## src/rtl/coef_pkg.sv

```systemverilog
// Shared constants and FSM state type for the FIR coefficient loader.
package coef_pkg;
  localparam int NB = 8;
  localparam int NT = 10;
  localparam int CW = $clog2(NT + 2);

  typedef enum logic [1:0] {
    S_IDLE  = 2'd0,
    S_LOAD  = 2'd1,
    S_CHECK = 2'd2
  } coef_state_e;
endpackage

```

## src/rtl/coef_shift_reg.sv

```systemverilog
// Shadow register collecting NT+1 coefficient bytes; the first byte shifted in ends up in the top slot.
module coef_shift_reg
  import coef_pkg::*;
(
  input  logic                   CLK,
  input  logic                   clr,
  input  logic                   shift_en,
  input  logic [NB-1:0]          din,
  output logic [(NT+1)*NB-1:0]   dout
);

  always_ff @(posedge CLK) begin
    if (clr) begin
      dout <= '0;
    end else if (shift_en) begin
      dout <= {dout[NT*NB-1:0], din};
    end
  end

endmodule

```

## src/rtl/coef_loader.sv

```systemverilog
// Byte-serial coefficient loader: assembles NT+1 coefficients, verifies a mod-2^NB checksum
// and commits the whole set to B in a single cycle.
//
// Stream contract: CIN is consumed on every rising CLK edge where CVIN=1 and CSTART=0 while a
// load is in progress; there is no back-pressure, and CSTART always wins over a same-cycle byte.
module coef_loader
  import coef_pkg::*;
(
  input  logic                  CLK,
  input  logic                  RST,
  input  logic                  CSTART,
  input  logic [NB-1:0]         CIN,
  input  logic                  CVIN,
  output logic [(NT+1)*NB-1:0]  B,
  output logic                  BUSY,
  output logic                  DONE,
  output logic                  ERR,
  output coef_state_e           dbg_state
);

  coef_state_e           state_q, state_d;
  logic [CW-1:0]         cnt_q, cnt_d;
  logic [NB-1:0]         sum_q, sum_d;
  logic                  clr, shift_en, commit, mismatch;
  logic [(NT+1)*NB-1:0]  shadow;

  coef_shift_reg u_shift (
    .CLK      (CLK),
    .clr      (clr | RST),
    .shift_en (shift_en),
    .din      (CIN),
    .dout     (shadow)
  );

  always_comb begin
    state_d  = state_q;
    cnt_d    = cnt_q;
    sum_d    = sum_q;
    clr      = 1'b0;
    shift_en = 1'b0;
    commit   = 1'b0;
    mismatch = 1'b0;
    if (CSTART) begin
      state_d = S_LOAD;
      cnt_d   = '0;
      sum_d   = '0;
      clr     = 1'b1;
    end else begin
      case (state_q)
        S_LOAD: begin
          if (CVIN) begin
            shift_en = 1'b1;
            sum_d    = sum_q + CIN;
            cnt_d    = cnt_q + CW'(1);
            if (cnt_q == CW'(NT)) state_d = S_CHECK;
          end
        end
        S_CHECK: begin
          if (CVIN) begin
            commit   = (CIN == sum_q);
            mismatch = (CIN != sum_q);
            state_d  = S_IDLE;
          end
        end
        default: state_d = S_IDLE;
      endcase
    end
  end

  always_ff @(posedge CLK) begin
    if (RST) begin
      state_q <= S_IDLE;
      cnt_q   <= '0;
      sum_q   <= '0;
      B       <= '0;
      DONE    <= 1'b0;
      ERR     <= 1'b0;
    end else begin
      state_q <= state_d;
      cnt_q   <= cnt_d;
      sum_q   <= sum_d;
      DONE    <= commit;
      ERR     <= mismatch;
      if (commit) B <= shadow;
    end
  end

  assign BUSY      = (state_q != S_IDLE);
  assign dbg_state = state_q;

endmodule

```

## config.mk

```make
export PLATFORM = asap7
export DESIGN_NAME = coef_loader
export DESIGN_NICKNAME = d
export VERILOG_FILES = /design/src/rtl/coef_pkg.sv /design/src/rtl/coef_shift_reg.sv /design/src/rtl/coef_loader.sv
export SDC_FILE = /design/constraint.sdc
export NUM_CORES = 1
export LEC_CHECK = 0
export BUFFER_PORTS_ARGS = -buffer_cell BUFx2_ASAP7_75t_R
export CAP_MARGIN = 25
export CORE_MARGIN = 1
export CORE_UTILIZATION = 24
export CORNER = TC
export CTS_BUF_LIST = BUFx4_ASAP7_75t_R
export DETAILED_ROUTE_END_ITERATION = 7
export PLACE_DENSITY = 0.4
export SYNTH_ARGS = -nofsm -noshare
export SYNTH_HDL_FRONTEND = slang
export SYNTH_HIERARCHICAL = 1
export SYNTH_MINIMUM_KEEP_SIZE = 0
export SYNTH_SLANG_ARGS = --single-unit
```

## constraint.sdc

```tcl
# times in ps, capacitances in fF
create_clock -name CLK -period 280 [get_ports CLK]
set_input_delay 14 -clock CLK [delete_from_list [all_inputs] [get_ports CLK]]
set_output_delay 14 -clock CLK [all_outputs]
set_load 2 [all_outputs]
```

==> metrics.md, run 1 <==
| Metric | Value |
|---|---|
| Status | finished, violations left |
| Failing checks | setup timing |
| Area Growth Syn to Fin | 15.9% |
| Number of global-route vias before repair | 7174 |
| GRT M4 Usage | 0.0234 |
| Prevailing post-synth register cell | DFFHQNx1 |
| DRT Wirelength | 2.58 mm |
| Top-count cell post-synth | INVx1 |
| Class of the worst hold path | in2reg |
| CP startpoint kind | flop |
| DR iter-0 viols | slightly above 200 |
| Final Hold Violating Endpoints | 0 |
| Final worst setup slack | -39.3 ps |
| Placed Instances | 1177 |
| Die ar. | 595 um^2 |
| Clock sink count | 192 |
| Pin count of the biggest net entering global routing | 103 |
| Clock Root Buffer | BUFx4 |
| Synth Warn # | 33 |
| # DRC | 0 |
| Starting density of the core | 0.243 |
| Largest area contributor in the synthesized netlist | DFFHQNx1 |
| M3 usage | 0.0959 |
| Placer Congestion | 0.514 |
| I/O pin cnt | 105 |
| Yosys reg bits | 192 |
| First-pass GRT wire length | around 4 mm |
| WP data required | 352 ps |
| H-tree depth | 4 |
| RSZ-0062 raised after global routing | true |
| Finished Layout Cells | about 1200 |
| Commonest cells post-synth | 199 x INVx1, 192 x DFFHQNx1, 177 x NAND2x1 |
| Avg Vias per Cell | roughly 6.3 |
| Max Cap Violations | 0 |
| Tmin final | 319 ps |
| Pwr Density | 9930 mW/mm^2 |
| Share of cells above drive strength 1 | 0.421 |
| Cells after synthesis | 914 |
| Leakage | 145 nW |
| Fin crit share | 1.14 |
| Total power | 1.39 mW |
| GRT M2 Usage | 0.131 |
| Top cells by area, synth | DFFHQNx1 46%, OA211x2 16%, NAND2x1 13%, INVx1 7.2%, BUFx12f 2.8% |
| Avg Inst Size Synth | 0.132 um^2 |
| Asr flop ratio synth | 0 |
| ANT nets after route | 0 |
| Worst-path maximum fanout | 16 |
| Tot GR Track Use | 0.0540 |
| Nets | ~1100 |
| Rel. slew slack | 0.609 |
| TritonCTS clock tree | done |
| Actual slew at the worst max-slew pin | 125 ps |
| ANT cells | 0 |
| CP Data Arrival Time | 391 ps |
| Avg WL per Cell | 2.07 um |
| Iteration count of the initial detailed-routing pass | 4 |
| I/O Buffers | 104 |
| Final setup violation count | 91 |
| Die X | ~24 um |
| Synthesized area | around 120 um^2 |
| Max-slew violations | 0 |
| FP Rows | 82 |
| Area of the core | just under 500 um^2 |
| Yosys top cell area share | 0.465 |
| Number of buffers created by CTS | 17 |
| Seq/Total Area, Yosys | 0.465 |
| DP Wirelength | 1.78 mm |
| Maximum vdd drop | 2450 uV |
| Synth cell types | 37 |
| Path type of the worst setup path | reg2reg |
| Crit end category | flop |
| Grt ovf | 0 |
| CTS clk-pin slew, worst paths | 33 ps |
| Fmax | between 3000 and 4000 MHz |
| Worst Skew | 7.12 ps |
| Worst-Skew Late Latency | between 80 and 90 ps |
| Clock tree buffer depth | 2 |
| Place WS | -35.0 ps |
| Via Count | slightly below 8000 |
| Final core occ | 0.282 |
| GR peak layer | M2 |
| Post-Syn Nets | ~900 |
| Die Y-Extent | between 20 and 25 um |
[layer usage]
metal | routed length [um] | vias to the layer above
M7 | 0 | -
M5 | 68 | 0
M1 | - | 3235
M6 | 0 | 0
M2 | 1210 | 4228
M4 | 148 | 69
M3 | 1160 | 264
[cell usage in the layout, fill, tap and decap left out, drive strengths merged]
master,count
MAJ,3
AND5,2
FA,1
NOR2,14
BUF,216
CKINVDC,3
OR3,9
AND4,6
AO21,4
OA222,1
DFFHQN,192
OA31,1
XOR2,10
OAI21,4
AO32,1
AND3,9
INV,212
AOI21,2
OR2,2
XNOR2,3
AOI211,3
OA21,10
NAND2,177
OAI22,1
AO221,1
OR4,2
AND2,16
OA211,170
AO22,3
AO211,1
AO222,1
OR5,2
[kinds of logic (layout without fill, tap and decap cells)]
logic type      Yosys count  after routing  synth area share
buf+inv                 263            431             0.138
simple gates            239            239             0.176
compound gates          203            203             0.200
flops                   192            192             0.465
xor+xnor                 13             13            0.0176
fa+ha+maj                 4              4           0.00496
[flip-flops by register name (all words and copies together) (netlist names)]
name and flops:
DONE 1, B 88, sum_q 8, u_shift/dout 88, cnt_q 4, ERR 1, dbg_state 2
[repair_timing]
item	CTS	global route
pin swaps	6	4
endpoints found under the hold margin	23	6
gates cloned	0	1
hold buffers	24	6
resized for setup	12	6
setup buffers	2	4
setup endpoints to repair	92	150
[final timing paths]
kind,from,cells past startpoint,endpoint,slack [ps]
worst min-delay path,CIN[5],5,u_shift/dout[5],12
worst max register to register,sum_q[6],8,B[82],-39
worst min register to register,cnt_q[2],2,cnt_q[2],68
worst max-delay path,sum_q[6],8,B[82],-39
[stage by stage]
stage | setup TNS (ps) | area (um^2) | hold WS (ps)
6_report | -3121 | 140 | 11.8
5_1_grt | -4203 | 140 | 2.49
4_1_cts | -3048 | 138 | 0.465
3_5_place_dp | -2675 | 131 | 39.0
3_3_place_gp | -2497 | 131 | 38.9
2_1_floorplan | -2422 | 121 | 11.4
[layout make-up]
| cell class | count | area (um^2) |
|---|---|---|
| clock buffers | 17 | 1.74 |
| flip-flops and latches | 192 | 56.0 |
| multi-input cells | 459 | 48.1 |
| inverters | 200 | 8.82 |
| clock inverters | 15 | 2.20 |
| fillers | 2331 | 355 |
| repair buffers | 199 | 17.9 |
| well taps | 164 | 4.78 |
[power breakdown]
group	total [mW]	switching [mW]	leakage (nW)	internal (mW)
Clock	0.471	0.327	3.98	0.144
Combinational	0.0938	0.0497	98.9	0.0441
Sequential	0.821	0.00551	42.1	0.815
Total	1.39	0.382	145	1.00
[worst max-delay path: stages, from the launching register on]
cell and delay, ps:
DFFHQNx1 62, XOR2x2 40, AND4x1 31, NAND2x1 12, OR5x1 45, BUFx10 35, BUFx12f 27, NAND2x1 13
OA211x2 27
Note: power is estimated with default switching activity, not from simulation.
==> run 2, diff against run 1 <==
- PLACE_DENSITY: 0.4 -> not set
- RECOVER_POWER: not set -> 50
==> run 2 against run 1 <==
The run still ends with setup timing unresolved. Critical path depth is the same. Hold slack worse by 3.3 ps. First-iteration DRC count increased by 32%. Sequential power hardly changed. Die area did not move. Final cell count decreased by 0.72%. Final area fell by 1.1%. Core utilization fell by 0.32 points. Sequential cell count is the same. Critical endpoint is now B[33]. Largest power group unchanged. Highest routed layer unchanged.
==> metrics.md, run 2 (same netlist as run 1, synthesis figures left out) <==
| Metric | Value |
|---|---|
| Hold depth | 6 (+1) |
| Die X | 24.4 um (unchanged) |
| Pwr Density | 9870 mW/mm^2 (-0.58%) |
| Worst Skew | 9.40 ps (+2.28 ps) |
| # DRC | 0 (unchanged) |
| Grt ovf | 0 (unchanged) |
| Top Registers | B: 88 flops, u_shift/dout: 88 flops, sum_q: 8 flops |
| Hold WS | 8.48 ps (-3.35 ps) |
| Max-slew violations | 0 (unchanged) |
| Max Cap Violations | 0 (unchanged) |
| DRT Wirelength | 2.41 mm (-6.6%) |
| Worst-path maximum fanout | 21 (+5) |
| Tmin final | 312 ps (-6.94 ps) |
| M3 wire length | 1.12 mm (-3.1%) |
| Switching power total | 0.362 mW (-5.2%) |
| H-tree depth | 4 (unchanged) |
| Pin count of the biggest net entering global routing | 89 (-14%) |
| M4 WL | 143 um (-3.4%) |
| Starting density of the core | 0.243 (unchanged) |
| Avg WL per Cell | 1.95 um (-5.9%) |
| Share of cells above drive strength 1 | 0.416 (-0.00578) |
| Area of the core | 495 um^2 (unchanged) |
| R2r worst-path depth | 8 (unchanged) |
| Leakage | 143 nW (-1.6%) |
| CP Data Arrival Time | 384 ps (-7 ps) |
| CP startpoint kind | flop |
| Tot GR Track Use | 0.0504 (-0.00366) |
| Int Power | 1.00 mW (-0.34%) |
| Final worst setup slack | -32.3 ps (+6.94 ps) |
| Max layer used | M5 |
| Share of total power in the clock network | 0.332 (-0.008) |
| Path type of the worst setup path | reg2reg |
| Most frequent cells in the layout | 194 x INVx1, 192 x DFFHQNx1, 177 x NAND2x1 |
| First-pass GRT wire length | 3.72 mm (-4.7%) |
| Wl on M2 | 1.08 mm (-10%) |
| Die Y-Extent | 24.4 um (unchanged) |
| ANT nets after route | 0 (unchanged) |
| RSZ-0062 raised after global routing | true |
| Status | finished, violations left |
| TritonCTS clock tree | done |
| WP data required | 351 ps (about the same) |
| I/O Buffers | 104 (unchanged) |
| CTS clk-pin slew, worst paths | 29 ps (-4 ps) |
| I/O pin cnt | 105 (unchanged) |
| Placer Congestion | 0.522 (+1.5%) |
| Sequential share of power | 0.603 (+0.011) |
| FP Rows | 82 (unchanged) |
| Clock sink count | 192 (unchanged) |
| Rel. slew slack | 0.647 (+0.0383) |
| Maximum vdd drop | 2800 uV (+14%) |
| Nets | 1074 (-0.74%) |
| ANT cells | 0 (unchanged) |
| Via Count | 7749 (-0.60%) |
| Final core occ | 0.279 (-0.00315) |
| DR iter-0 viols | 267 (+32%) |
| Clock Root Buffer | BUFx4 |
| Clock tree buffer depth | 2 (unchanged) |
| Final setup violation count | 90 (-1.1%) |
| Worst-Skew Late Latency | 87 ps (about the same) |
| Die ar. | 595 um^2 (unchanged) |
| Fmax | 3200 MHz (+2.2%) |
| Most common cell after layout, fill and taps aside | INVx1 |
| Avg Vias per Cell | 6.26 (+0.12%) |
| Switch share | 0.266 (-0.00992) |
| Number of global-route vias before repair | 7259 (+1.2%) |
| DP Wirelength | 1.72 mm (-3.7%) |
| Area Growth Syn to Fin | 14.6% |
| Iteration count of the initial detailed-routing pass | 4 (unchanged) |
| Crit end category | flop |
| Logic pwr share | 0.065 (-0.003) |
| Failing checks | setup timing |
| Final Hold Violating Endpoints | 0 (unchanged) |
| Number of buffers created by CTS | 17 (unchanged) |
| Fin crit share | 1.12 (-0.0248) |
| Actual slew at the worst max-slew pin | 113 ps (-12.2 ps) |
| Class of the worst hold path | in2reg |
[run 2: cell types whose count changed in the layout (fill, tap and decap cells not counted), moves of 2 or more]
| cell | previous run | this run |
|---|---|---|
| BUFx6f | 12 | 21 |
| BUFx2 | 134 | 126 |
| BUFx3 | 44 | 37 |
| BUFx12f | 6 | 2 |
| INVx3 | 1 | 5 |
| BUFx4f | 0 | 3 |
| CKINVDCx6p67 | 2 | 0 |
| INVx2 | 7 | 5 |
| NAND2x1 | 175 | 177 |
| NAND2x2 | 2 | 0 |
[run 2: area by class of cell]
cell class	count	area (um^2)
fillers	2189	357
repair buffers	191	16.8
inverters	200	8.85
well taps	164	4.78
multi-input cells	459	48.1
flip-flops and latches	192	56.0
clock inverters	13	1.71
clock buffers	18	1.84
[run 2: per-stage QoR]
| step | instances | setup WS, ps | total power, mW | instance area [um^2] | setup TNS [ps] |
|---|---|---|---|---|---|
| 2_1_floorplan | 914 | -32.6 | 0.925 | 121 | -2422 |
| 3_3_place_gp | 1180 | -35.2 | 0.940 | 132 | -2722 |
| 3_5_place_dp | 1180 | -37.0 | 0.940 | 132 | -2889 |
| 4_1_cts | 1233 | -32.6 | 1.37 | 137 | -2539 |
| 5_1_grt | 1237 | -41.5 | 1.40 | 138 | -3404 |
| 6_report | 1237 | -32.3 | 1.36 | 138 | -2457 |
[run 2: power groups by stage]
stage | Sequential, mW | Combinational, mW | Clock (mW)
after detailed placement | 0.858 | 0.0823 | 0
after CTS | 0.821 | 0.0874 | 0.461
final | 0.821 | 0.0886 | 0.452
after floorplan | 0.857 | 0.0675 | 0
after global routing | 0.821 | 0.0938 | 0.486
after global placement | 0.858 | 0.0820 | 0
[run 2: final timing paths]
| kind | from | endpoint | slack, ps |
|---|---|---|---|
| hold reg to reg | cnt_q[2] | cnt_q[2] | 69 |
| hold / removal | RST | DONE | 8 |
| setup / recovery | sum_q[6] | B[33] | -32 |
| setup reg to reg | sum_q[6] | B[33] | -32 |
[run 2: metal layers]
layer,vias up,global-route usage
M1,3219,-
M4,68,0.0194
M5,0,0.0162
M6,0,0
M2,4177,0.121
M3,285,0.0915
M7,-,0
[run 2: worst max-delay path, stage by stage (launching register included)]
cell	delay, ps
DFFHQNx1	60
XOR2x2	41
AND4x1	31
NAND2x1	12
OR5x1	43
BUFx10	36
BUFx6f	32
NAND2x1	13
OA211x2	28
[run 2: timing repair]
action | in CTS | in global routing
setup buffers | 2 | 2
pin swaps | 8 | 11
endpoints found under the setup margin | 93 | 99
hold endpoints to repair | 23 | 3
hold buffers | 20 | 2
gates resized for setup | 7 | 14
